<file path="src/rtl/chunked_ripple_adder_pkg.sv">
// Shared types and helpers for the chunked ripple adder.
package adder_pkg;

  typedef enum logic [1:0] {IDLE, RUN, DONE} add_state_t;

  // A chunk counter needs at least one bit even when there is a single chunk
  function automatic int idx_width(input int n);
    return (n > 1) ? $clog2(n) : 1;
  endfunction

endpackage

</file>
<file path="src/rtl/chunked_ripple_adder_if.sv">
// Operand/result handshake bundle for the chunked ripple adder.
interface chunked_ripple_adder_if #(
  parameter int WIDTH = 16
);
  logic             in_valid;
  logic             in_ready;
  logic [WIDTH-1:0] in_a;
  logic [WIDTH-1:0] in_b;
  logic             in_cin;
  logic             in_sub;
  logic             out_valid;
  logic             out_ready;
  logic [WIDTH-1:0] out_sum;
  logic             out_cout;
  logic             out_ovf;

  modport master (
    output in_valid, in_a, in_b, in_cin, in_sub, out_ready,
    input  in_ready, out_valid, out_sum, out_cout, out_ovf
  );

  modport slave (
    input  in_valid, in_a, in_b, in_cin, in_sub, out_ready,
    output in_ready, out_valid, out_sum, out_cout, out_ovf
  );
endinterface

</file>
<file path="src/rtl/chunked_ripple_adder_chunk.sv">
// Combinational CHUNK-bit ripple of full adders; also exposes the carry into
// its top bit so the caller can form the signed-overflow term.
module chunk_adder #(
  parameter int CHUNK = 4
) (
  input  logic [CHUNK-1:0] a,
  input  logic [CHUNK-1:0] b,
  input  logic             cin,
  output logic [CHUNK-1:0] sum,
  output logic             cout,
  output logic             c_msb
);
  logic [CHUNK:0] cy;

  assign cy[0] = cin;

  for (genvar i = 0; i < CHUNK; i++) begin : g_fa
    assign sum[i]  = a[i] ^ b[i] ^ cy[i];
    assign cy[i+1] = (a[i] & b[i]) | (cy[i] & (a[i] ^ b[i]));
  end

  assign cout  = cy[CHUNK];
  assign c_msb = cy[CHUNK-1];
endmodule

</file>
<file path="src/rtl/chunked_ripple_adder.sv">
// Multi-cycle adder/subtractor: one CHUNK-bit slice per cycle, carry held in a
// register between slices, valid/ready on both sides.
module chunked_ripple_adder
  import adder_pkg::*;
#(
  parameter int WIDTH = 16,
  parameter int CHUNK = 4
) (
  input  logic                   clk,
  input  logic                   reset,
  chunked_ripple_adder_if.slave  bus
);
  localparam int NCHUNK = WIDTH / CHUNK;
  localparam int IW     = idx_width(NCHUNK);

  if ((WIDTH % CHUNK) != 0) begin : g_bad_chunk
    $error("chunked_ripple_adder: WIDTH must be a multiple of CHUNK");
  end

  add_state_t       state_q, state_d;
  logic [WIDTH-1:0] a_q, b_q, sum_q;
  logic             carry_q, cout_q, ovf_q;
  logic [IW-1:0]    idx_q;

  logic [CHUNK-1:0] ch_sum;
  logic             ch_cout, ch_c_msb;
  logic             last;

  assign last = (idx_q == IW'(NCHUNK - 1));

  chunk_adder #(.CHUNK(CHUNK)) u_chunk (
    .a     (a_q[int'(idx_q)*CHUNK +: CHUNK]),
    .b     (b_q[int'(idx_q)*CHUNK +: CHUNK]),
    .cin   (carry_q),
    .sum   (ch_sum),
    .cout  (ch_cout),
    .c_msb (ch_c_msb)
  );

  always_ff @(posedge clk or posedge reset) begin
    if (reset) state_q <= IDLE;
    else       state_q <= state_d;
  end

  always_comb begin
    state_d = state_q;
    unique case (state_q)
      IDLE:    if (bus.in_valid)  state_d = RUN;
      RUN:     if (last)          state_d = DONE;
      DONE:    if (bus.out_ready) state_d = IDLE;
      default:                    state_d = IDLE;
    endcase
  end

  // Subtraction is A + ~B + 1: B is inverted on capture and the +1 rides in on the carry
  always_ff @(posedge clk or posedge reset) begin
    if (reset) begin
      a_q     <= '0;
      b_q     <= '0;
      carry_q <= 1'b0;
      idx_q   <= '0;
      sum_q   <= '0;
      cout_q  <= 1'b0;
      ovf_q   <= 1'b0;
    end else begin
      unique case (state_q)
        IDLE: if (bus.in_valid) begin
          a_q     <= bus.in_a;
          b_q     <= bus.in_sub ? ~bus.in_b : bus.in_b;
          carry_q <= bus.in_sub ? 1'b1 : bus.in_cin;
          idx_q   <= '0;
        end
        RUN: begin
          sum_q[int'(idx_q)*CHUNK +: CHUNK] <= ch_sum;
          carry_q <= ch_cout;
          if (last) begin
            idx_q  <= '0;
            cout_q <= ch_cout;
            ovf_q  <= ch_cout ^ ch_c_msb;
          end else begin
            idx_q  <= idx_q + IW'(1);
          end
        end
        default: ;
      endcase
    end
  end

  assign bus.in_ready  = (state_q == IDLE);
  assign bus.out_valid = (state_q == DONE);
  assign bus.out_sum   = sum_q;
  assign bus.out_cout  = cout_q;
  assign bus.out_ovf   = ovf_q;
endmodule

</file>
<file path="src/flat_wrapper.sv">
// flat-port wrapper written by rule: the top's interface ports become plain ports
module chunked_ripple_adder_flat import adder_pkg::*;
#(
  parameter int WIDTH = 16,
  parameter int CHUNK = 4
)
  (clk, reset, bus_in_valid, bus_in_a, bus_in_b, bus_in_cin, bus_in_sub, bus_out_ready, bus_in_ready, bus_out_valid, bus_out_sum, bus_out_cout, bus_out_ovf);
  chunked_ripple_adder_if #(.WIDTH(WIDTH)) bus_i ();
  input  logic clk;
  input  logic reset;
  input wire logic [$bits(bus_i.in_valid)-1:0] bus_in_valid;
  input wire logic [$bits(bus_i.in_a)-1:0] bus_in_a;
  input wire logic [$bits(bus_i.in_b)-1:0] bus_in_b;
  input wire logic [$bits(bus_i.in_cin)-1:0] bus_in_cin;
  input wire logic [$bits(bus_i.in_sub)-1:0] bus_in_sub;
  input wire logic [$bits(bus_i.out_ready)-1:0] bus_out_ready;
  output wire logic [$bits(bus_i.in_ready)-1:0] bus_in_ready;
  output wire logic [$bits(bus_i.out_valid)-1:0] bus_out_valid;
  output wire logic [$bits(bus_i.out_sum)-1:0] bus_out_sum;
  output wire logic [$bits(bus_i.out_cout)-1:0] bus_out_cout;
  output wire logic [$bits(bus_i.out_ovf)-1:0] bus_out_ovf;
  assign bus_i.in_valid = bus_in_valid;
  assign bus_i.in_a = bus_in_a;
  assign bus_i.in_b = bus_in_b;
  assign bus_i.in_cin = bus_in_cin;
  assign bus_i.in_sub = bus_in_sub;
  assign bus_i.out_ready = bus_out_ready;
  assign bus_in_ready = bus_i.in_ready;
  assign bus_out_valid = bus_i.out_valid;
  assign bus_out_sum = bus_i.out_sum;
  assign bus_out_cout = bus_i.out_cout;
  assign bus_out_ovf = bus_i.out_ovf;
  chunked_ripple_adder #(.WIDTH(WIDTH), .CHUNK(CHUNK)) u_core (.clk(clk), .reset(reset), .bus(bus_i));
endmodule
</file>
<file path="config.mk">
export PLATFORM = ihp-sg13g2
export DESIGN_NAME = chunked_ripple_adder_flat
export DESIGN_NICKNAME = d
export VERILOG_FILES = /design/src/rtl/chunked_ripple_adder_pkg.sv /design/src/rtl/chunked_ripple_adder_if.sv /design/src/rtl/chunked_ripple_adder_chunk.sv /design/src/rtl/chunked_ripple_adder.sv /design/src/flat_wrapper.sv
export SDC_FILE = /design/constraint.sdc
export NUM_CORES = 1
export LEC_CHECK = 0
export ABC_AREA = 1
export BUFFER_PORTS_ARGS = -buffer_cell sg13g2_buf_4
export CAP_MARGIN = 5
export CORE_MARGIN = 25
export CORE_UTILIZATION = 55
export DETAILED_ROUTE_END_ITERATION = 8
export PLACE_DENSITY = 0.93
export SLEW_MARGIN = 20
export SYNTH_ARGS = -nofsm -noshare
export SYNTH_HDL_FRONTEND = slang
export SYNTH_HIERARCHICAL = 1
export SYNTH_SLANG_ARGS = --single-unit
</file>
<file path="constraint.sdc">
create_clock -name clk -period 1.89 [get_ports clk]
set_input_delay 0.2835 -clock clk [delete_from_list [all_inputs] [get_ports clk]]
set_output_delay 0.2835 -clock clk [all_outputs]
set_load 0.005 [all_outputs]
</file>
Yosys cells after proc, flatten, opt, wreduce, memory -nomap -nowiden

Cells that the tools add are included.

Register bits after elaboration: 55
Output and inout bits: 20

$add $sub $neg: 2
Equality and inequality tests: 6
Shift operators: 4
Mux-type cells: 12
Bitwise logic cells: 22
Reduce and logical (&&, ||, !) cells: 6

Operators with widths:

| kind                                                                    | number |
|---|---|
| 4-bit negator with 33-bit output                                        | 1 |
| 4-bit by 33-bit variable shift with 16-bit output, first input constant | 1 |
| 4-bit by 33-bit indexed part select with 16-bit output                  | 1 |
| 16-bit by 5-bit indexed part select with 4-bit output                   | 2 |
| 16-bit bitwise mux                                                      | 1 |
| 16-bit 2-to-1 mux                                                       | 1 |
| 16-bit inverter                                                         | 1 |
| 2-bit 2-to-1 mux                                                        | 5 |
| 1-bit XOR                                                               | 9 |
| 1-bit bitwise AND                                                       | 8 |
| 2-bit case mux with 3 select lines                                      | 1 |
| 2-bit AND reduction                                                     | 3 |
| 2-bit == test, second input constant                                    | 2 |
| 2-bit != test, second input constant                                    | 2 |
| 1-bit OR                                                                | 4 |
| 2-bit case mux with 2 select lines                                      | 1 |
| 3-bit AND reduction                                                     | 1 |
| 2-bit by 1-bit adder with 2-bit output, second input constant           | 1 |
| 2-bit by 1-bit == test with 1-bit output, second input constant         | 1 |
| 2-bit logical NOT                                                       | 1 |
| 1-bit 2-to-1 mux                                                        | 2 |
| 2-bit by 1-bit != test with 1-bit output, second input constant         | 1 |
| 1-bit case mux with 2 select lines                                      | 1 |
| 2-bit nonzero test                                                      | 1 |

Depth between registers and ports, before layout

Gate-level depths: netlist of run 1.

Depth in word-level cells: 11
Depth in mapped cells: 16
Gate-level depth less buffers: 16

Modules after synthesis

Netlist of run 1, hierarchy kept.

Modules (own cells, without submodules):

| module               | instances | cells an instance | area an instance (um2) | sequential area each (um2) |
|---|---|---|---|---|
| chunked_ripple_adder | 1         | 270               | 4584.7                 | 2694.4 |
| chunk_adder          | 1         | 24                | 235.9                  | 0.0 |

Worst setup path before layout of run 1

Ideal clock, no wire load.

Path type: register -> register
From: register u_core.idx_q[0]
To: register u_core.carry_q
Library setup time: 0.117 ns
Arrival time: 1.237 ns
Required time: 1.773 ns
Slack: 0.536 ns
Cell stages (with the launch flop): 17
Buffers on the path: 0
Cells stage by stage: dfrbpq_1 -> inv_1 -> nor2_2 -> nand2_1 -> and2_1 -> nand2_1 -> xor2_1 -> nand2_1 -> nand2_2 -> nand2_2 -> nand2_2 -> nand2_1 -> nand2_1 -> inv_1 -> nand2_1 -> nand3_1 -> nand2_1

Word-level cells in the longest chain between the ends: 11

RTL lines:

| element                                                                  | line                                                   | RTL |
|---|---|---|
| start, declared                                                          | chunked_ripple_adder.sv:23                             | `logic [IW-1:0] idx_q;` |
| start signal, assigned                                                   | chunked_ripple_adder.sv:81                             | `idx_q <= idx_q + IW'(1);` |
| 16-bit by 5-bit indexed part select with 4-bit output (on tied branches) | chunked_ripple_adder.sv:32, chunked_ripple_adder.sv:33 |  |
| 1-bit XOR                                                                | chunked_ripple_adder_chunk.sv:19                       | `assign cy[i+1] = (a[i] & b[i]) \| (cy[i] & (a[i] ^ b[i]));` |
| 1-bit bitwise AND                                                        | chunked_ripple_adder_chunk.sv:19                       |  |
| 1-bit OR                                                                 | chunked_ripple_adder_chunk.sv:19                       |  |
| 1-bit bitwise AND                                                        | chunked_ripple_adder_chunk.sv:19                       |  |
| 1-bit OR                                                                 | chunked_ripple_adder_chunk.sv:19                       |  |
| 1-bit bitwise AND                                                        | chunked_ripple_adder_chunk.sv:19                       |  |
| 1-bit OR (*)                                                             | chunked_ripple_adder_chunk.sv:19                       |  |
| named net u_core.ch_c_msb                                                | chunked_ripple_adder.sv:26                             | `logic ch_cout, ch_c_msb;` |
| 1-bit bitwise AND (*)                                                    | chunked_ripple_adder_chunk.sv:19                       |  |
| 1-bit OR (*)                                                             | chunked_ripple_adder_chunk.sv:19                       |  |
| named net u_core.ch_cout                                                 | chunked_ripple_adder.sv:26                             |  |
| 1-bit case mux with 2 select lines (*)                                   | chunked_ripple_adder.sv:66                             | `unique case (state_q)` |
| end signal, assigned                                                     | chunked_ripple_adder.sv:70                             | `carry_q <= bus.in_sub ? 1'b1 : bus.in_cin;` |
| end signal, assigned                                                     | chunked_ripple_adder.sv:75                             | `carry_q <= ch_cout;` |
| end, declared                                                            | chunked_ripple_adder.sv:22                             | `logic carry_q, cout_q, ovf_q;` |

Mark *: on every way through the listed nets, which the timed path passes. The rest lies on a longest branch.
A chain may end at the register's enable or synchronous reset.

Final worst setup path of run 1

Same ends and word-level chain as after synthesis.

==> run_results.csv, run 1 <==
group,metric,value,unit
synth,synth_common_cells,"nand2_1, dfrbpq_1, o21ai_1, inv_1, xnor2_1",
timing,setup_violations,0,
routing,wl_per_cell,23.8,µm
layout,area_growth,21.4,%
floorplan,core,8450,µm²
min_path,min_from,"bus_in_a[5]",
timing,finalHoldViolCount,0,
worst_setup_path,rr_startpoint,"u_core/idx_q[0]",
layout,nets,416,
timing,timing.hold.ws,0.211,ns
worst_setup_path,start_kind,"flop",
floorplan,num_rows,24,
worst_setup_path,startpoint,"u_core/idx_q[0]",
synth,synth_most_common_cell,"nand2_1",
cts,insertion_delay,0.24,ns
synth,ys_types,21,
timing,setup-tns-final,0,ns
routing,vias,2212,
power,swShare,31.3,%
synth,synth_ff_type,"dfrbpq_1",
global_route,overflow,0,
floorplan,die_area,20600,µm²
power,seq_power_share,54.3,%
timing,rsz0062_at_grt,"false",
synth,synthTopCellsByArea,"dfrbpq_1, nand2_1, o21ai_1",
placement,placed_area,5720,µm²
floorplan,fp.dieW,144,µm
synth,ys_seq_area_share,55.9,%
global_route,grt_pass1_vias,2241,
power,netSwitchingPower,1470,µW
cts,clk_path_buf_depth,2,
cts,post-cts-setup-buffer-count,0,
status,status,"complete, no violations",
cts,cts-buffers-inserted,9,
timing,slew_viol_final,0,
worst_setup_path,crit_arrival,1.76,ns
global_route,grt_pass1_wl,14300,µm
routing,drt-initial-drc-count,214,
cts,cts_tree,"done",
synth,syn-cell-area,4820,µm²
layout,final_cells,377,
routing,viasPerCell,5.87,
power,internal_power,3240,µW
global_route,busiest_layer,"Metal2",
synth,syn_area_per_cell,16.4,µm²
power,irDropWorstVdd,6.47,mV
synth,syn_inst,294,
power,power.total,4720,µW
min_path,hp-class,"in -> reg",
synth,yosys.area.top_type,"dfrbpq_1",
routing,drc,0,
power,power_density,806,nW/µm²
global_route,grtUsagemetal3,9.82,%
placement,hpwl,7220,µm
routing,first_pass_iters,4,
timing,period_share,86.7,%
cts,hold_buffers,0,
placement,gp_congestion,0.499,
cts,clockRootBuffer,"buf_4",
worst_setup_path,cp_max_fo,6,
timing,worst_pin_slew,0.231,ns
synth,synth_top_area_share,55.9,%
layout,drive_above_1_share,22.3,%
cts,htreeDepth,3,
layout,n_antenna_cell,0,
timing,relSlewSlack,90.8,%
floorplan,die_y,144,µm
cts,clock-sinks,55,
global_route,antenna_found_initial,0,
layout,nFillCells,414,
timing,finalClockSkew,0.00478,ns
timing,min_period,1.64,ns
worst_setup_path,crit_required,2.01,ns
routing,ant_nets,0,
floorplan,ios,58,
synth,yosysWarnings,5,
cts,cts_resized,0,
floorplan,initial_core_util,57.1,%
timing,fmax,0.611,GHz
cts,clkSlewWorstSetupHoldPaths,0.05,ns
synth,syn_nets,332,
floorplan,nWellTaps,0,
global_route,grt_util_all_layers,6.40,%
timing,drv_fanout,0,
power,clockPowerShare,8.7,%
layout,finalInstanceArea,5850,µm²
global_route,use_metal2,16.3,%
job,maxCapViolations,0,
worst_setup_path,end_kind,"flop",
routing,wl,8980,µm
placement,place_inst,367,
synth,ys_ff_latch,55,
placement,io_buffers,57,
worst_setup_path,path_class,"reg -> reg",
global_route,grt_start_max_net_pins,9,
power,combinationalPowerShare,37.0,%
power,power.leakage,0.200,µW
global_route,use_metal4,0.298,%
## layer usage
metal	wire, µm	vias up
Metal3	3930	62
Metal4	365	0
Metal1	-	1154
Metal2	4680	996
Metal5	0	-
## flip-flops by register name, summed over array words and instances, names as in the netlist
name / flops
u_core/a_q: 16
u_core/b_q: 16
u_core/bus.out_cout: 1
u_core/bus.out_ovf: 1
u_core/bus.out_sum: 16
u_core/carry_q: 1
u_core/idx_q: 2
u_core/state_q: 2
## power by group through the flow
stage | Combinational (µW) | Clock [µW] | Sequential, µW
after floorplan | 1180 | 0 | 2510
after global placement | 1650 | 0 | 2570
after detailed placement | 1720 | 0 | 2580
after CTS | 1750 | 419 | 2560
after global routing | 1970 | 470 | 2600
final | 1750 | 408 | 2560
## per-stage QoR
step                setup WS, ns  util (%)
global placement           0.437      67.7
finish                     0.252      69.3
global route              0.0859      69.3
detailed placement         0.322      67.7
CTS                        0.281      69.3
floorplan                  0.435         -
## path summary, 6_finish.rpt
check | slack, ns | endpoint | depth (start not counted)
max in group asynchronous | 1.01 | u_core/a_q[13] | 4
min | 0.21 | u_core/a_q[5] | 3
max | 0.25 | u_core/carry_q | 17
min in group asynchronous | 0.41 | u_core/bus.out_sum[5] | 2
max reg2reg | 0.25 | u_core/carry_q | 17
min reg2reg | 0.30 | u_core/a_q[14] | 2
## area by class of cell
cell class                      instances  area [µm²]  area share [%]
Timing Repair Buffer                   83        1020            17.4
Clock inverter                          1        5.44          0.0930
Multi-Input combinational cell        200        1840            31.4
Clock buffer                            9         131            2.23
Sequential cell                        55        2690            46.0
Inverter                               29         167            2.85
## cell families after synthesis
logic type | count (synthesis) | share of synthesized area (%)
xor gates and xnor gates | 23 | 6.93
DFF | 55 | 55.9
AOI/OAI and AO/OA | 70 | 13.5
buffers and inverters | 39 | 5.98
and+or+nand+nor | 107 | 17.7
## critical path: stages (launching register included)
cell      delay (ns)
dfrbpq_1        0.24
inv_1           0.09
nor2_2          0.14
buf_1           0.14
a22oi_1         0.07
nand2_1         0.07
nand2_1         0.10
o21ai_1         0.09
nand2_1         0.10
nand2_2         0.06
nand2_2         0.06
nand2_2         0.05
nand2_1         0.05
nand2_1         0.06
inv_1           0.05
nand2_1         0.04
nand3_1         0.07
nand2_1         0.04
## cells in the final DEF (no fill, tap or decap)
| master | n |
|---|---|
| a22oi_1 | 8 |
| nand2_1 | 76 |
| nand3b_1 | 1 |
| nor2_2 | 6 |
| nand2b_1 | 1 |
| nor2_1 | 4 |
| inv_1 | 27 |
| buf_2 | 1 |
| nand3_1 | 2 |
| inv_4 | 1 |
| dfrbpq_1 | 55 |
| xnor2_1 | 18 |
| nand2_2 | 8 |
| nor2b_1 | 8 |
| buf_1 | 25 |
| xor2_1 | 5 |
| inv_2 | 2 |
| and2_1 | 1 |
| a21oi_1 | 7 |
| buf_4 | 66 |
| o21ai_1 | 55 |
Power figures use the tool's default switching activity.
==> run 2, diff against run 1 <==
REMOVE_ABC_BUFFERS = 1   (was default)
==> run_results.csv, run 2 (synthesized netlist as in run 1, its figures left out) <==
group,metric,value,unit
status,status,"complete, no violations",
routing,metal2Wirelength,4540,µm
cts,hold_buffers,0,
cts,cts_resized,0,
layout,drive_above_1_share,22.1,%
global_route,grt_pass1_vias,2289,
routing,wl,8970,µm
cts,htreeDepth,3,
worst_setup_path,start_kind,"flop",
floorplan,ios,58,
cts,clockRootBuffer,"buf_4",
placement,io_buffers,57,
global_route,grt_start_max_net_pins,9,
placement,gp_congestion,0.499,
worst_setup_path,cp_max_fo,7,
timing,relSlewSlack,90.6,%
timing,slew_viol_final,0,
cts,post-cts-setup-buffer-count,0,
global_route,grt_util_all_layers,6.21,%
floorplan,die_area,20600,µm²
worst_setup_path,crit_arrival,1.70,ns
worst_setup_path,path_class,"reg -> reg",
floorplan,core,8450,µm²
layout,n_antenna_cell,0,
routing,wl_metal4,429,µm
cts,clkSlewWorstSetupHoldPaths,0.05,ns
timing,rsz0062_at_grt,"false",
cts,insertion_delay,0.23,ns
routing,drc,0,
cts,clock-sinks,55,
global_route,antenna_found_initial,0,
routing,viasPerCell,5.72,
timing,finalHoldViolCount,0,
power,irDropWorstVdd,7.49,mV
routing,metal3WireLength,4000,µm
layout,nets,419,
timing,min_period,1.58,ns
layout,final_cell_mix,"nand2_1, buf_4, o21ai_1, dfrbpq_1, buf_1",
global_route,grt_pass1_wl,14100,µm
power,power.leakage,0.204,µW
timing,drv_fanout,0,
routing,vias,2174,
placement,hpwl,7490,µm
timing,worst_pin_slew,0.235,ns
routing,ant_nets,0,
floorplan,fp.dieW,144,µm
layout,post-route-util,69.5,%
timing,fmax,0.631,GHz
layout,final_common_cell,"nand2_1",
floorplan,die_y,144,µm
timing,setup-tns-final,0,ns
cts,clk_path_buf_depth,2,
job,maxCapViolations,0,
min_path,hp-class,"in -> reg",
worst_setup_path,end_kind,"flop",
layout,area_growth,21.9,%
global_route,overflow,0,
layout,regArea,2690,µm²
timing,period_share,83.8,%
worst_setup_path,crit_required,2.01,ns
cts,cts-buffers-inserted,9,
layout,nFillCells,390,
timing,finalClockSkew,0.00268,ns
routing,drt-initial-drc-count,125,
floorplan,nWellTaps,0,
floorplan,num_rows,24,
timing,setup_violations,0,
power,power_density,798,nW/µm²
routing,wl_per_cell,23.6,µm
floorplan,initial_core_util,57.1,%
layout,multi_input_area,1840,µm²
routing,first_pass_iters,4,
cts,cts_tree,"done",
## run 2: cell count changes in the layout (fill, tap and decap cells not counted)
cell   delta
buf_1     +3
## run 2: through the flow
stage                     hold slack, ns  cells  instance area, µm²  setup WS (ns)  power, µW
after floorplan                    0.265    284                4700          0.355       3650
after global placement             0.280    370                5740          0.482       4210
after detailed placement           0.283    370                5740          0.344       4310
after CTS                          0.216    380                5880          0.334       4710
after global routing               0.203    380                5880          0.189       4990
final                              0.226    380                5880          0.305       4690
## run 2: critical path, stage by stage (launching register included)
cell and delay [ns]:
dfrbpq_1 0.24, inv_1 0.09, nor2_2 0.16, a22oi_1 0.11, nand2_1 0.09, nor2_2 0.05
o21ai_1 0.14, nand2_1 0.09, nand2_2 0.05, nand2_2 0.06, nand2_2 0.05, nand2_1 0.05
nand2_1 0.07, inv_1 0.05, nand2_1 0.04, nand3_1 0.07, nand2_1 0.04
## run 2: path summary, 6_finish.rpt
| check | endpoint | slack (ns) | cells past startpoint | start |
|---|---|---|---|---|
| min in group asynchronous | u_core/a_q[2] | 0.41 | 2 | reset |
| hold / removal | u_core/a_q[12] | 0.23 | 3 | bus_in_a[12] |
| max in group asynchronous | u_core/b_q[8] | 1.02 | 4 | reset |
| setup / recovery | u_core/carry_q | 0.31 | 16 | u_core/idx_q[0] |
| setup reg to reg | u_core/carry_q | 0.31 | 16 | u_core/idx_q[0] |
| hold reg to reg | u_core/a_q[12] | 0.29 | 2 | u_core/a_q[12] |
## run 2: power by group
group | switching [µW] | total [µW] | internal [µW]
clock | 220 | 397 | 177
combinational | 1010 | 1740 | 731
sequential | 218 | 2550 | 2330
## run 2: area by class of cell
type	count	area share [%]
Inverter	29	2.84
Multi-Input combinational cell	200	31.3
Sequential cell	55	45.9
Clock buffer	9	2.22
Timing Repair Buffer	86	17.7
Clock inverter	1	0.0926
## run 2: routing by layer
layer   vias up  global-route usage (%)  part of all wire [%]
Metal1     1165                       -                     -
Metal4        0                   0.298                   4.8
Metal5        -                       0                     0
Metal2      950                    15.4                    51
Metal3       59                    9.79                    45
==> run 3, diff against run 2 <==
CORE_UTILIZATION = 50   (was 55)
PLACE_DENSITY = 0.89   (was 0.93)
clock period = 1.3 ns   (was 1.89 ns; I/O delays follow)
==> run_results.csv, run 3 (synthesized netlist as in run 1, its figures left out) <==
group,metric,value,unit
status,status,"finished with violations",
status,violations,"setup timing",
layout,area_growth,27.7,%
worst_setup_path,cp_max_fo,7,
cts,clock-sinks,55,
layout,final_cell_mix,"buf_4, nand2_1, o21ai_1",
floorplan,die_y,148,µm
timing,finalHoldViolCount,0,
timing,finalClockSkew,0.00330,ns
cts,clk_path_buf_depth,2,
routing,metal2Wirelength,5010,µm
global_route,grt_pass1_vias,2298,
routing,viasPerCell,5.66,
cts,clockRootBuffer,"buf_4",
timing,setup_violations,11,
worst_setup_path,rr_startpoint,"u_core/idx_q[1]",
timing,min_period,1.40,ns
global_route,antenna_found_initial,0,
timing,fmax,0.714,GHz
routing,wl_metal4,367,µm
timing,rsz0062_at_grt,"true",
worst_setup_path,path_class,"reg -> reg",
placement,hpwl,7620,µm
worst_setup_path,cp_cell_sequence,"inv_2 > nor2_2 > nand2_1 > and2_1 > nand2_2 > xor2_1 > nand2_1 > nand2_2 > nand2_2 > nand2_2 > nand2_2 > nand2_2 > inv_2 > nand2_2 > nand3_1 > nand2_1",
layout,finalInstanceArea,6160,µm²
timing,timing.hold.ws,0.137,ns
layout,post-route-util,66.9,%
worst_setup_path,worst_path_largest_cell_delay,0.22,ns
floorplan,initial_core_util,52.4,%
placement,io_buffers,57,
floorplan,fp.dieW,148,µm
cts,cts_tree,"done",
power,power.leakage,0.236,µW
routing,drt-initial-drc-count,160,
min_path,min_from,"bus_in_a[9]",
timing,slew_viol_final,0,
cts,clkSlewWorstSetupHoldPaths,0.05,ns
layout,nFillCells,448,
placement,placed_area,5880,µm²
routing,top_layer,"Metal5",
routing,metal3WireLength,4130,µm
timing,fin_ws,-0.101,ns
routing,wl_per_cell,23.5,µm
layout,final_cells,406,
routing,first_pass_iters,4,
worst_setup_path,crit_required,1.41,ns
worst_setup_path,start_kind,"flop",
routing,drc,0,
cts,hold_buffers,0,
floorplan,die_area,22000,µm²
cts,htreeDepth,3,
worst_setup_path,crit_arrival,1.51,ns
layout,n_antenna_cell,0,
cts,cts-buffers-inserted,9,
floorplan,nWellTaps,0,
worst_setup_path,path_common_cell,"nand2_2",
timing,worst_pin_slew,0.227,ns
placement,place_inst,387,
cts,insertion_delay,0.23,ns
timing,period_share,108,%
worst_setup_path,startpoint,"u_core/idx_q[1]",
routing,wl,9540,µm
worst_setup_path,end_kind,"flop",
worst_setup_path,path_delay_family,"simple AND/OR/NAND/NOR gates",
global_route,grt_pass1_wl,15000,µm
global_route,grt_start_max_net_pins,9,
floorplan,core,9210,µm²
power,power_density,1180,nW/µm²
routing,vias,2299,
timing,drv_fanout,0,
worst_setup_path,crit_buf_inv,2,
layout,drive_above_1_share,27.3,%
timing,setup-tns-final,-0.792,ns
job,maxCapViolations,0,
min_path,hp-class,"in -> reg",
global_route,grt_util_all_layers,6.10,%
timing,relSlewSlack,91.0,%
worst_setup_path,cpMaxStageDelayCell,"dfrbpq_2",
layout,nets,445,
global_route,overflow,0,
routing,ant_nets,0,
floorplan,ios,58,
power,irDropWorstVdd,19.8,mV
floorplan,num_rows,25,
placement,gp_congestion,0.528,
## run 3: changes by cell type in the layout (fill, tap and decap cells not counted), sizes merged
cell,delta
buf,+26
## run 3: what timing repair did
item | CTS | global route
pin swaps | 13 | 11
gates resized for setup | 15 | 9
setup endpoints to repair | 14 | 18
setup buffers | 6 | 4
## run 3: power breakdown
group / switching, µW / internal, µW / total (µW)
Combinational: 1640 / 1300 / 2950
Sequential: 336 / 3400 / 3740
Clock: 330 / 258 / 587
## run 3: per-stage QoR
step / setup slack, ns / total power [µW]
floorplan: -0.235 / 5300
global route: -0.185 / 7730
finish: -0.101 / 7270
detailed placement: -0.119 / 6450
global placement: -0.0196 / 6300
CTS: -0.0264 / 7180
## run 3: path summary, 6_finish.rpt
path,end,cells after the start,slack [ns]
max,u_core/carry_q,16,-0.10
min,u_core/a_q[9],3,0.14
max reg2reg,u_core/carry_q,16,-0.10
min reg2reg,u_core/b_q[3],2,0.30
max in group asynchronous,u_core/a_q[3],4,0.68
min in group asynchronous,u_core/bus.out_sum[10],2,0.33
## run 3: final cells by class
class | count | area [µm²] | area share (%)
Clock buffer | 9 | 131 | 2.12
Multi-Input combinational cell | 200 | 1890 | 30.7
Timing Repair Buffer | 112 | 1250 | 20.4
Inverter | 29 | 178 | 2.89
Clock inverter | 1 | 5.44 | 0.0884
Sequential cell | 55 | 2700 | 43.8
## run 3: routing by layer
layer / vias to the layer above / track usage (%)
Metal5: - / 0
Metal4: 2 / 0
Metal3: 57 / 9.34
Metal2: 1024 / 15.8
Metal1: 1216 / -
## run 3: worst reg2reg max path, stage delays in order, from the launching register on
cell and delay, ns:
dfrbpq_2 0.22, inv_2 0.05, nor2_2 0.14, nand2_1 0.08, and2_1 0.09, nand2_2 0.04, xor2_1 0.13, nand2_1 0.10
nand2_2 0.05, nand2_2 0.06, nand2_2 0.05, nand2_2 0.05, nand2_2 0.05, inv_2 0.04, nand2_2 0.03, nand3_1 0.07
nand2_1 0.04
